==> config.mk <==
export PLATFORM = ihp-sg13g2
export DESIGN_NAME = timer_bank
export DESIGN_NICKNAME = d
export VERILOG_FILES = /design/src/rtl/timer_pkg.sv /design/src/rtl/timer_channel.sv /design/src/rtl/timer_bank.sv
export SDC_FILE = /design/constraint.sdc
export NUM_CORES = 1
export LEC_CHECK = 0
export CORE_MARGIN = 20
export CORE_UTILIZATION = 65
export CTS_BUF_LIST = sg13g2_buf_8
export CTS_CLUSTER_SIZE = 5
export DETAILED_ROUTE_END_ITERATION = 10
export DONT_BUFFER_PORTS = 1
export PLACE_DENSITY = 0.83
export SYNTH_ARGS = -nofsm -noshare
export SYNTH_HDL_FRONTEND = slang
export SYNTH_SLANG_ARGS = --single-unit
==> constraint.sdc <==
create_clock -name clock -period 1.65 [get_ports clock]
set_input_delay 0.165 -clock clock [delete_from_list [all_inputs] [get_ports clock]]
set_output_delay 0.165 -clock clock [all_outputs]
set_load 0.02 [all_outputs]
==> src/rtl/timer_pkg.sv <==
// +----------------------------------------------------------------------------+
// | timer_pkg : mode encoding shared by timer_bank and timer_channel            |
// | Revision  : 1.0                                                             |
// +----------------------------------------------------------------------------+
`default_nettype none

package timer_pkg;

  typedef enum logic [1:0] {
    TIMER_ALARM   = 2'd0,
    TIMER_TIMEOUT = 2'd1,
    TIMER_PULSE   = 2'd2,
    TIMER_STROBE  = 2'd3
  } timer_mode_e;

endpackage

`default_nettype wire

==> src/rtl/timer_channel.sv <==
// +----------------------------------------------------------------------------+
// | timer_channel : one down-counting timer channel (alarm/timeout/pulse/strobe)|
// | Revision      : 1.0                                                         |
// +----------------------------------------------------------------------------+
`default_nettype none

module timer_channel
  import timer_pkg::*;
#(
  parameter int W = 8
) (
  input  logic         clock,
  input  logic         reset,
  input  logic         load,
  input  logic         tick,
  input  logic [W-1:0] value,
  input  timer_mode_e  mode,
  output logic         out,
  output logic         busy
);

  logic [W-1:0] count;
  logic [W-1:0] reload;
  timer_mode_e  mode_r;
  logic         expire;

  // A busy channel always holds count >= 1, so the tick that sees 1 is expiry.
  assign expire = tick && busy && (count == W'(1));

  always_ff @(posedge clock or negedge reset) begin
    if (!reset) begin
      count  <= '0;
      reload <= '0;
      mode_r <= TIMER_ALARM;
      out    <= 1'b0;
      busy   <= 1'b0;
    end else if (load) begin
      count  <= value;
      reload <= value;
      mode_r <= mode;
      busy   <= (value != '0);
      out    <= (value != '0) && (mode == TIMER_PULSE);
    end else begin
      unique case (mode_r)
        TIMER_ALARM:   out <= expire;
        TIMER_TIMEOUT: if (expire) out <= 1'b1;
        TIMER_PULSE:   if (expire) out <= 1'b0;
        TIMER_STROBE:  out <= expire;
      endcase

      if (tick && busy) begin
        if (count == W'(1)) begin
          if (mode_r == TIMER_STROBE) begin
            count <= reload;
          end else begin
            count <= '0;
            busy  <= 1'b0;
          end
        end else begin
          count <= count - W'(1);
        end
      end
    end
  end

endmodule

`default_nettype wire

==> src/rtl/timer_bank.sv <==
// +----------------------------------------------------------------------------+
// | timer_bank : N-channel timer with shared load port and optional prescaler   |
// |              (prescaler enabled by defining TIMER_PRESCALE_EN)              |
// | Revision   : 1.0                                                            |
// +----------------------------------------------------------------------------+
`default_nettype none

module timer_bank
  import timer_pkg::*;
#(
  parameter  int W        = 8,
  parameter  int N        = 4,
  parameter  int PRESCALE = 1,
  localparam int SEL_W    = (N > 1) ? $clog2(N) : 1
) (
  input  logic             clock,
  input  logic             reset,
  input  logic [W-1:0]     value,
  input  logic [1:0]       mode,
  input  logic [SEL_W-1:0] sel,
  input  logic             put,
  output logic [N-1:0]     out,
  output logic [N-1:0]     busy
);

  logic         tick;
  logic [N-1:0] load;

`ifdef TIMER_PRESCALE_EN
  localparam int             PW     = (PRESCALE > 1) ? $clog2(PRESCALE) : 1;
  localparam logic [PW-1:0]  P_LAST = PW'(PRESCALE - 1);

  logic [PW-1:0] div;

  // Free-running; loads never resynchronise it.
  always_ff @(posedge clock or negedge reset) begin
    if (!reset) begin
      div <= '0;
    end else if (div == P_LAST) begin
      div <= '0;
    end else begin
      div <= div + PW'(1);
    end
  end

  assign tick = (div == P_LAST);
`else
  // Every edge ticks; PRESCALE is always >= 1 so this is constant high.
  assign tick = (PRESCALE >= 1);
`endif

  for (genvar k = 0; k < N; k++) begin : g_ch
    assign load[k] = put && (sel == SEL_W'(k));

    timer_channel #(
      .W (W)
    ) u_ch (
      .clock (clock),
      .reset (reset),
      .load  (load[k]),
      .tick  (tick),
      .value (value),
      .mode  (timer_mode_e'(mode)),
      .out   (out[k]),
      .busy  (busy[k])
    );
  end

endmodule

`default_nettype wire

======== Word level (Yosys, flattened, before mapping) ========
Index checks and enable logic that the tools add are counted.
word-level totals
  flip-flop bits (word level) ............. 80
  input port bits ......................... 15
  logic and storage cells ................. 127
cells by class
  $add $sub $neg .......................... 4
  equality and inequality tests ........... 28
  mux-type cells .......................... 48
  reduce and logical (&&, ||, !) cells .... 27
operators by type and width
  operator                                               count
  two-way mux 8 bit                                      16
  == test 8 x 1 -> 1 bit, second input constant          4
  subtractor 8 x 1 -> 8 bit, second input constant       4
  two-way mux 1 bit                                      28
  inequality test 3 x 1 -> 1 bit, second input constant  8
  == test 2 bit, second input constant                   11
  case mux 1 bit (3 select lines)                        4
  == test 2 x 1 -> 1 bit, second input constant          5
  zero test 2 bit                                        5
  logical AND 1 bit                                      9
  AND reduction 2 bit                                    4
  nonzero test 2 bit                                     4
  nonzero test 8 bit                                     1
  OR reduction 2 bit                                     4

======== Logic depth before layout (Yosys ltp) ========
Gate-level depths: netlist of the first run.
  word-level depth ........................ 5
  mapped depth ............................ 7
  mapped depth without buffers ............ 5

======== By module ========
Synthesis of the first run repeated with hierarchy kept, for this count alone.
second synthesis, totals
  cells, all modules ...................... 474
  area total of the unflattened synthesis .. 7986.0 sq um
modules (own cells, without submodules)
  module                            instances  cells an instance  area an instance (sq um)  sequential area each (sq um)
  timer_channel (g_ch[0].u_ch ...)  3          117                1972.0                    979.8
  timer_channel (g_ch[1].u_ch)      1          116                1986.6                    979.8
  timer_bank                        1          7                  83.5                      0.0

======== Least setup slack after synthesis of the first run ========
OpenSTA, ideal clock, no wires.
  kind .................................... register to register
  from .................................... reg g_ch[3].u_ch.count[4]
  to ...................................... reg g_ch[3].u_ch.count[5]
  library setup time ...................... 117 ps
  arrival ................................. 1003 ps
  data required time ...................... 1533 ps
  setup slack ............................. 530 ps
  stages on the path, launching flop included .. 6
  path buffers ............................ 0
  cell sequence ........................... dfrbpq_1 or4_1 nor4_2 nand3_1 a221oi_1 a21o_1
between the ends
  word-level cells in the longest chain between the ends .. 4
  elaborated cells between the ends (all ways) .. 5
RTL lines
  item                                                                 line                                      source
  start: declaration                                                   timer_channel.sv:22                       logic [W-1:0] count;
  start signal: assignment                                             timer_channel.sv:38                       count <= value;
  start signal: assignment                                             timer_channel.sv:54                       count <= reload;
  start signal: assignment                                             timer_channel.sv:60                       count <= count - W'(1);
  subtractor 8 x 1 -> 8 bit or == test 8 x 1 -> 1 bit (tied branches)  timer_channel.sv:60, timer_channel.sv:52
  two-way mux 8 bit *                                                  timer_channel.sv:52                       if (count == W'(1)) begin
  two-way mux 8 bit *                                                  timer_channel.sv:51                       if (tick && busy) begin
  two-way mux 8 bit *                                                  timer_channel.sv:37                       end else if (load) begin
Every way passes the cells marked *; elsewhere a longest branch is shown, timed or not. The select of a mux whose other input is x is not followed.
A chain may end at the register's enable or synchronous reset.

======== Final worst setup path of the first run ========
Same ends and word-level chain as after synthesis.

==> metrics.csv, run 1 <==
metric;value;unit
run status;finished, violations left;
failing checks;max-fanout violations;
ratio of cells with drive above 1 in the final layout;5.81;%
final setup TNS;0;ps
first-pass GRT wire length;21000;µm
most frequent cell after synthesis;o21ai_1;
Mapped Cells;480;
synthesized area;7580;µm²
Hold Path Stages;2;
gp weighted congestion;0.492;
post-route cell area;7850;µm²
Clock Tree Buf Depth;2;
Pwr per Cell Area;775;nW/µm²
vias in the first global route;3310;
hold_sp;mode[0];
post-DR vias/cell;7.19;
Post-Place Cells;465;
unrepaired setup endpoints after global routing;false;
worst-case reg-to-reg path depth;5;
placed cell area;7440;µm²
top cells by area, synth;dfrbpq_1 (52%), o21ai_1 (10%), nand2_1 (6.1%);
slowest CP cell;nor4_2;
dpl ws;351;ps
Power Total;6.08;mW
vias;3465;
CP startpoint kind;register;
Max rail drop VDD;5730;µV
Hold Crit Class;input port to register;
die area;21900;µm²
CTS Root Cell;buf_8;
max-fanout violation count;1;
P_leak;241;nW
Final Setup Violations;0;
DRT antenna net count;0;
Layout Nets;499;
largest net degree at the start of global routing;81;
# port buffers;0;
Ports;23;
top cells by count, synth;o21ai_1 (85), dfrbpq_1 (80), nand2_1 (64), buf_1 (34), inv_1 (33);
top_reg_cell synth;dfrbpq_1;
reg2reg start;g_ch[3].u_ch.count[4]$_DFFE_PN0P_;
post-detail-place hpwl;9140;µm
Tot GR Track Use;8.48;%
antenna cell count;0;
CTS resizes;0;
GRT overflow;0;
CP required;1760;ps
max-slew headroom at the worst pin;84.3;%
worst-path cell chain;or4_1 -> nor4_2 -> nand3_1 -> a221oi_1 -> a21o_1;
final worst slack;247;ps
Synth area leader;dfrbpq_1;
clock slew at reported path FFs;30;ps
chip height;148;µm
CTS sink cnt;80;
CP max stage delay;290;ps
crit path kind;register to register;
Final Skew;6.44;ps
Die W;148;µm
Ys Warns;1;
# H-tree levels;4;
Clk Latency, worst-skew pair;230;ps
hold_buf cts;0;
Final period util;85.0;%
DR pass1 iterations;4;
WL final;13300;µm
core area;11000;µm²
setup bufs post-CTS;0;
syn_area_per_cell;15.8;µm²
max_cap viols;0;
Yosys top cell area share;51.7;%
routed length per instance;27.6;µm
Final Max Slew Viols;0;
FF-to-FF setup slack;250;ps
Mapped Nets;495;
synth unique cells;36;
Data arrival, critical path;1510;ps
Yosys reg bits;80;
Final Hold Fails;0;
Worst Path Max Fanout;8;
DR iter-0 viols;278;
RR Endpoint;g_ch[3].u_ch.count[5]$_DFFE_PN0P_;
# DRC;0;
Cell Rows;27;
Layout Cells excl Fill;482;
Max Fclk;713;MHz
Worst Tran Pin Value;393;ps
initial antenna violation count;0;
Final Critical Period;1400;ps
well tap count;0;
share of the yosys chip area belonging to registers;51.7;%
Min-Delay Endpoint;g_ch[1].u_ch.mode_r[0]$_DFFE_PN0P_;
Layout area overhead;3.54;%
Setup crit end kind;register;
Starting Density;69.0;%
CTS Buf Count;17;
CTS tree;done;
==> flip-flops by register name (all words and copies together) (netlist names) <==
name,cells
g_ch.u_ch.mode_r,8
g_ch.u_ch.out,4
g_ch.u_ch.reload,32
g_ch.u_ch.busy,4
g_ch.u_ch.count,32
==> worst max-delay path: cells and delay by family (launching register included) <==
family / cells / cell delay, ps
and+or+nand+nor: 3 / 750
AOI/OAI and AO/OA: 2 / 320
DFF: 1 / 220
==> logic make-up (layout without fill, tap and decap cells) <==
kind of cell,Yosys count,count (layout),synth area share [%]
AOI/OAI and AO/OA,142,142,18.2
DFF,80,80,51.7
and+or+nand+nor,174,174,21.0
xor gates and xnor gates,4,4,0.766
muxes,8,8,1.92
buffers and inverters,72,74,6.42
==> through the flow <==
stage	hold slack [ps]	util (%)
4_1_cts	32.5	71.5
3_3_place_gp	270	67.8
5_1_grt	8.12	71.5
2_1_floorplan	261	-
3_5_place_dp	269	67.8
6_report	34.5	71.5
==> power by group <==
group	switching (mW)	internal, mW
clock	0.492	0.749
combinational	0.635	0.499
sequential	0.359	3.35
total	1.49	4.59
==> layout by cell type, fill, tap and decap left out <==
| cell | n |
|---|---|
| or3_1 | 3 |
| xor2_1 | 1 |
| nand3_1 | 24 |
| o21ai_1 | 85 |
| buf_1 | 24 |
| mux2_1 | 8 |
| nor3_2 | 3 |
| inv_1 | 33 |
| nor2b_1 | 6 |
| nand2_1 | 64 |
| a22oi_1 | 12 |
| nand3b_1 | 2 |
| a221oi_1 | 8 |
| and2_1 | 10 |
| or2_1 | 5 |
| or4_2 | 1 |
| xnor2_1 | 3 |
| nand2b_1 | 8 |
| nor2_2 | 1 |
| and4_1 | 1 |
| or4_1 | 2 |
| nor2_1 | 12 |
| nor4_1 | 5 |
| a21oi_1 | 30 |
| nand2b_2 | 1 |
| nor3_1 | 7 |
| nor4_2 | 2 |
| nand4_1 | 10 |
| dfrbpq_1 | 80 |
| and3_1 | 4 |
| a21o_1 | 7 |
| or3_2 | 1 |
| buf_8 | 17 |
| or2_2 | 1 |
| nor2b_2 | 1 |
==> how the worst max path moves through the flow <==
stage / startpoint / to / slack, ps / depth (start not counted)
2_1_floorplan: g_ch[3].u_ch.count[4]$_DFFE_PN0P_ / g_ch[3].u_ch.count[5]$_DFFE_PN0P_ / 530 / 5
3_3_place_gp: g_ch[3].u_ch.count[4]$_DFFE_PN0P_ / g_ch[3].u_ch.count[5]$_DFFE_PN0P_ / 400 / 5
3_5_place_dp: g_ch[3].u_ch.count[4]$_DFFE_PN0P_ / g_ch[3].u_ch.count[5]$_DFFE_PN0P_ / 350 / 5
4_1_cts: g_ch[3].u_ch.count[4]$_DFFE_PN0P_ / g_ch[3].u_ch.count[5]$_DFFE_PN0P_ / 260 / 5
5_1_grt: g_ch[3].u_ch.count[4]$_DFFE_PN0P_ / g_ch[3].u_ch.count[5]$_DFFE_PN0P_ / 160 / 5
6_report: g_ch[3].u_ch.count[4]$_DFFE_PN0P_ / g_ch[3].u_ch.count[5]$_DFFE_PN0P_ / 250 / 5
==> layout make-up <==
| cell class | instances | area [µm²] |
|---|---|---|
| fill | 490 | 3130 |
| clock buffer | 17 | 401 |
| inverter | 33 | 180 |
| timing repair buffer | 24 | 174 |
| sequential | 80 | 3920 |
| multi-input combinational | 328 | 3170 |
==> metal layers <==
layer	vias up	routed length (µm)	share of wire [%]	global-route usage, %
Metal1	1727	-	-	-
Metal2	1632	6900	52	22.0
Metal3	104	5850	44	13.1
Metal4	2	533	4.0	0
Metal5	-	2	0.015	0
Power figures use the tool's default switching activity.
==> inputs of run 2 (changes only) <==
Settings changed: CORE_UTILIZATION 65 to 25, PLACE_DENSITY 0.83 to 0.37.
==> metrics.csv, run 2 (same netlist as run 1, synthesis figures left out) <==
metric;value;unit
largest net degree at the start of global routing;81;
delay-heaviest family, CP;simple AND/OR/NAND/NOR gates;
WL final;15700;µm
Final Critical Period;1370;ps
critical path startpoint;g_ch[3].u_ch.count[4]$_DFFE_PN0P_;
Tot GR Track Use;4.90;%
Multi-input gate area;3170;µm²
P_leak;1380;nW
registers with the most flip-flops;g_ch.u_ch.count (32), g_ch.u_ch.reload (32), g_ch.u_ch.mode_r (8);
routed length per instance;32.5;µm
CTS resizes;0;
Clock Tree Buf Depth;2;
most common cell after layout, fill and taps aside;o21ai_1;
Worst Path Max Fanout;8;
Max Fclk;732;MHz
# H-tree levels;4;
well tap count;0;
CTS Buf Count;17;
vias in the first global route;3577;
worst-path cell chain;or4_1 -> nor4_2 -> nand3_1 -> a221oi_1 -> a21o_1;
Final period util;82.8;%
Cell Rows;45;
ratio of cells with drive above 1 in the final layout;6.20;%
CP max stage delay;360;ps
Clk Latency, worst-skew pair;230;ps
Layout area overhead;3.78;%
Final Util;26.6;%
CP required;1770;ps
clock slew at reported path FFs;30;ps
max-fanout violation count;1;
failing checks;max-fanout violations;
vias;3366;
Starting Density;25.6;%
layout filler cell count;2037;
die area;45800;µm²
Worst Tran Pin Value;433;ps
CTS tree;done;
chip height;214;µm
core area;29600;µm²
DR iter-0 viols;93;
Ports;23;
CTS sink cnt;80;
hold_buf cts;0;
most frequent cells in the layout;o21ai_1 (85), dfrbpq_1 (80), nand2_1 (64);
Data arrival, critical path;1480;ps
final setup TNS;0;ps
WP buf/inv;0;
initial antenna violation count;0;
Fin Hold WS;29.0;ps
DR pass1 iterations;4;
Setup crit end kind;register;
Final Hold Fails;0;
Final Skew;5.03;ps
antenna cell count;0;
Final Setup Violations;0;
Max rail drop VDD;5880;µV
# port buffers;0;
CTS Root Cell;buf_8;
CP startpoint kind;register;
post-detail-place hpwl;10900;µm
hold_sp;mode[0];
max_cap viols;0;
unrepaired setup endpoints after global routing;false;
Die W;214;µm
slowest CP cell;nor4_2;
post-DR vias/cell;6.95;
reg2reg start;g_ch[3].u_ch.count[4]$_DFFE_PN0P_;
Layout Nets;501;
DRT antenna net count;0;
crit path kind;register to register;
first-pass GRT wire length;24800;µm
GRT overflow;0;
gp weighted congestion;0.471;
setup bufs post-CTS;0;
Final Max Slew Viols;0;
register area;3920;µm²
# DRC;0;
Hold Crit Class;input port to register;
Pwr per Cell Area;773;nW/µm²
run status;finished, violations left;
max-slew headroom at the worst pin;82.7;%
run 2: changes by cell type in the layout (fill, tap and decap cells not counted):
cell / previous run / this run
buf_2: 0 / 2
run 2: power by group:
| group | switching [mW] | total (mW) | internal, mW |
|---|---|---|---|
| Combinational | 0.625 | 1.12 | 0.498 |
| Sequential | 0.347 | 3.69 | 3.35 |
| Clock | 0.515 | 1.26 | 0.749 |
| Total | 1.49 | 6.08 | 4.59 |
run 2: stage by stage:
stage / power, mW / setup slack, ps / cells / area [µm²]
after CTS: 6.11 / 287 / 484 / 7860
after global placement: 4.83 / 358 / 467 / 7460
after global routing: 6.40 / 189 / 484 / 7860
final: 6.08 / 283 / 484 / 7860
after floorplan: 4.59 / 530 / 480 / 7580
after detailed placement: 4.82 / 301 / 467 / 7460
run 2: cell type report:
type | count | share of cell area, %
clock buffer | 17 | 5.10
inverter | 33 | 2.28
multi-input combinational | 328 | 40.3
sequential | 80 | 49.8
timing repair buffer | 26 | 2.45
run 2: worst paths after layout:
kind                                                      end  cells after the start  slack [ps]
max in group asynchronous  g_ch[0].u_ch.reload[1]$_DFFE_PN0P_                      0        1560
hold reg to reg            g_ch[1].u_ch.reload[4]$_DFFE_PN0P_                      2         280
setup reg to reg            g_ch[3].u_ch.count[5]$_DFFE_PN0P_                      5         280
setup / recovery            g_ch[3].u_ch.count[5]$_DFFE_PN0P_                      5         280
min in group asynchronous  g_ch[1].u_ch.reload[6]$_DFFE_PN0P_                      0          50
hold / removal             g_ch[3].u_ch.mode_r[0]$_DFFE_PN0P_                      2          30
run 2: routing by layer:
| metal | up-vias | wire, µm | global-route usage, % |
|---|---|---|---|
| Metal5 | - | 37 | 0 |
| Metal2 | 1595 | 8000 | 11.3 |
| Metal3 | 35 | 7560 | 8.59 |
| Metal1 | 1734 | - | - |
| Metal4 | 2 | 136 | 0 |
==> inputs of run 3 (changes only) <==
Settings changed: ABC_AREA from default to 1, PLACE_DENSITY 0.37 to 0.38.
Clock period 1.65 ns to 1.2 ns, I/O delays scaled along.
==> metrics.csv, run 3 <==
metric;value;unit
synthesized area;7910;µm²
P_leak;1430;nW
Metal4 WL post-DR;437;µm
Hold Crit Class;input port to asynchronous set/reset pin;
Setup crit end kind;register;
core area;30900;µm²
Final Util;27.7;%
Ports;23;
DR WL Metal3;8030;µm
register area;3920;µm²
Max Fclk;946;MHz
most frequent cells in the layout;nand2_1 (89), dfrbpq_1 (80), inv_1 (64);
Tot GR Track Use;5.07;%
Final Critical Period;1060;ps
Final Skew;3.15;ps
chip height;218;µm
# H-tree levels;4;
CP required;1310;ps
clock slew at reported path FFs;30;ps
# port buffers;0;
Final Setup Violations;0;
Max rail drop VDD;15700;µV
post-synthesis compound-gate area fraction;12.9;%
Synth area leader;dfrbpq_1;
layout filler cell count;2136;
Layout area overhead;7.93;%
# DRC;0;
first-pass GRT wire length;26900;µm
failing checks;negative hold slack, max-fanout violations;
final setup TNS;0;ps
Simple-Gate Fraction of Synth Area;26.6;%
CTS Root Cell;buf_8;
Worst Tran Pin Value;244;ps
top_reg_cell synth;dfrbpq_1;
DR pass1 iterations;4;
Yosys top cell area share;49.5;%
XOR/XNOR share of the synthesized area;1.83;%
final worst slack;143;ps
die area;47500;µm²
antenna cell count;0;
share of the yosys chip area belonging to registers;49.5;%
WP buf/inv;0;
Layout Nets;602;
crit path kind;register to register;
Fin Hold WS;-2.53;ps
initial antenna violation count;0;
most common cell after layout, fill and taps aside;nand2_1;
Mapped Cells;547;
Worst Path Max Fanout;5;
vias;3717;
max-slew headroom at the worst pin;90.3;%
Clock Tree Buf Depth;2;
CP startpoint kind;register;
WL final;17200;µm
Ys Warns;1;
CTS tree;done;
top cells by area, synth;dfrbpq_1 (50%), nand2_1 (8.3%), o21ai_1 (6.2%);
GRT overflow;0;
Die W;218;µm
Final period util;88.1;%
Multi-input gate area;3340;µm²
wl on Metal2;8770;µm
largest family of logic cells by synthesized area;simple AND/OR/NAND/NOR gates;
unrepaired setup endpoints after global routing;false;
post-route cell area;8540;µm²
Starting Density;25.6;%
Pwr per Cell Area;1030;nW/µm²
Mapped Nets;562;
DRT antenna net count;0;
synth unique cells;31;
Final Hold Fails;3;
post-synthesis mux area share;0.917;%
CTS Buf Count;17;
registers with the most flip-flops;g_ch.u_ch.count (32), g_ch.u_ch.reload (32), g_ch.u_ch.mode_r (8);
DR iter-0 viols;177;
run status;finished, violations left;
most frequent cell after synthesis;nand2_1;
placed cell area;8010;µm²
delay-heaviest family, CP;simple AND/OR/NAND/NOR gates;
largest net degree at the start of global routing;81;
post-detail-place hpwl;12200;µm
routed length per instance;29.5;µm
max-fanout violation count;1;
Clk Latency, worst-skew pair;230;ps
setup bufs post-CTS;0;
post-DR vias/cell;6.35;
top cells by count, synth;nand2_1 (90), dfrbpq_1 (80), inv_1 (64), nor2_1 (56), o21ai_1 (54);
gp weighted congestion;0.465;
worst-path cell chain;nor2_2 -> nand3_1 -> o21ai_1 -> nand2_1 -> o21ai_1 -> nand2_1;
Cell Rows;46;
syn_area_per_cell;14.5;µm²
slowest CP cell;nand3_1;
Yosys reg bits;80;
Data arrival, critical path;1170;ps
max_cap viols;0;
ratio of cells with drive above 1 in the final layout;10.9;%
CP max stage delay;240;ps
well tap count;0;
dpl ws;123;ps
vias in the first global route;3902;
Final Max Slew Viols;0;
CTS sink cnt;80;
-- run 3: cell types whose count changed after synthesis, sizes merged, moves of 10 or more --
cell,delta
nand2,+33
buf,-14
and2,-10
inv,+41
nand3,+22
o21ai,-31
nor2,+57
-- run 3: layout make-up --
| cell class | count | share of cell area (%) |
|---|---|---|
| Sequential cell | 80 | 45.9 |
| Timing Repair Buffer | 46 | 5.31 |
| Clock buffer | 17 | 4.70 |
| Multi-Input combinational cell | 368 | 39.1 |
| Inverter | 74 | 4.97 |
-- run 3: metal layers --
layer   GRT usage (%)  share of wire (%)
Metal2           12.2                 51
Metal3           8.43                 47
Metal4         0.0555                2.5
Metal5              0                  0
-- run 3: power by group --
part	internal, mW	total, mW	switching [mW]
clock	1.03	1.76	0.724
combinational	0.824	1.95	1.13
sequential	4.69	5.12	0.436
-- run 3: final timing paths --
path	end	slack, ps	from	depth (start not counted)
max	g_ch[1].u_ch.count[5]$_DFFE_PN0P_	140	g_ch[1].u_ch.count[0]$_DFFE_PN0P_	6
min	g_ch[2].u_ch.reload[3]$_DFFE_PN0P_	-3	reset	0
max reg2reg	g_ch[1].u_ch.count[5]$_DFFE_PN0P_	140	g_ch[1].u_ch.count[0]$_DFFE_PN0P_	6
min reg2reg	g_ch[1].u_ch.reload[1]$_DFFE_PN0P_	290	g_ch[1].u_ch.reload[1]$_DFFE_PN0P_	2
max in group asynchronous	g_ch[0].u_ch.reload[6]$_DFFE_PN0P_	1160	reset	0
min in group clock	g_ch[0].u_ch.reload[3]$_DFFE_PN0P_	10	value[3]	2
-- run 3: per-stage QoR --
stage | hold WS [ps] | cells | total power, mW
final | -2.53 | 585 | 8.83
after detailed placement | 229 | 560 | 7.09
after CTS | 1.53 | 584 | 8.90
after global routing | 4.07 | 585 | 9.35
after floorplan | 217 | 547 | 6.60
after global placement | 230 | 560 | 7.10
-- run 3: logic make-up (layout without fill, tap and decap cells) --
family	Yosys count	after routing
compound gates	104	104
xor+xnor	10	10
buf+inv	99	137
flops	80	80
mux	4	4
simple gates	250	250
-- run 3: repair_timing --
action,CTS,global route
hold endpoints to repair,11,1
endpoints found under the setup margin,0,1
hold buffers,7,1
resized for setup,0,1
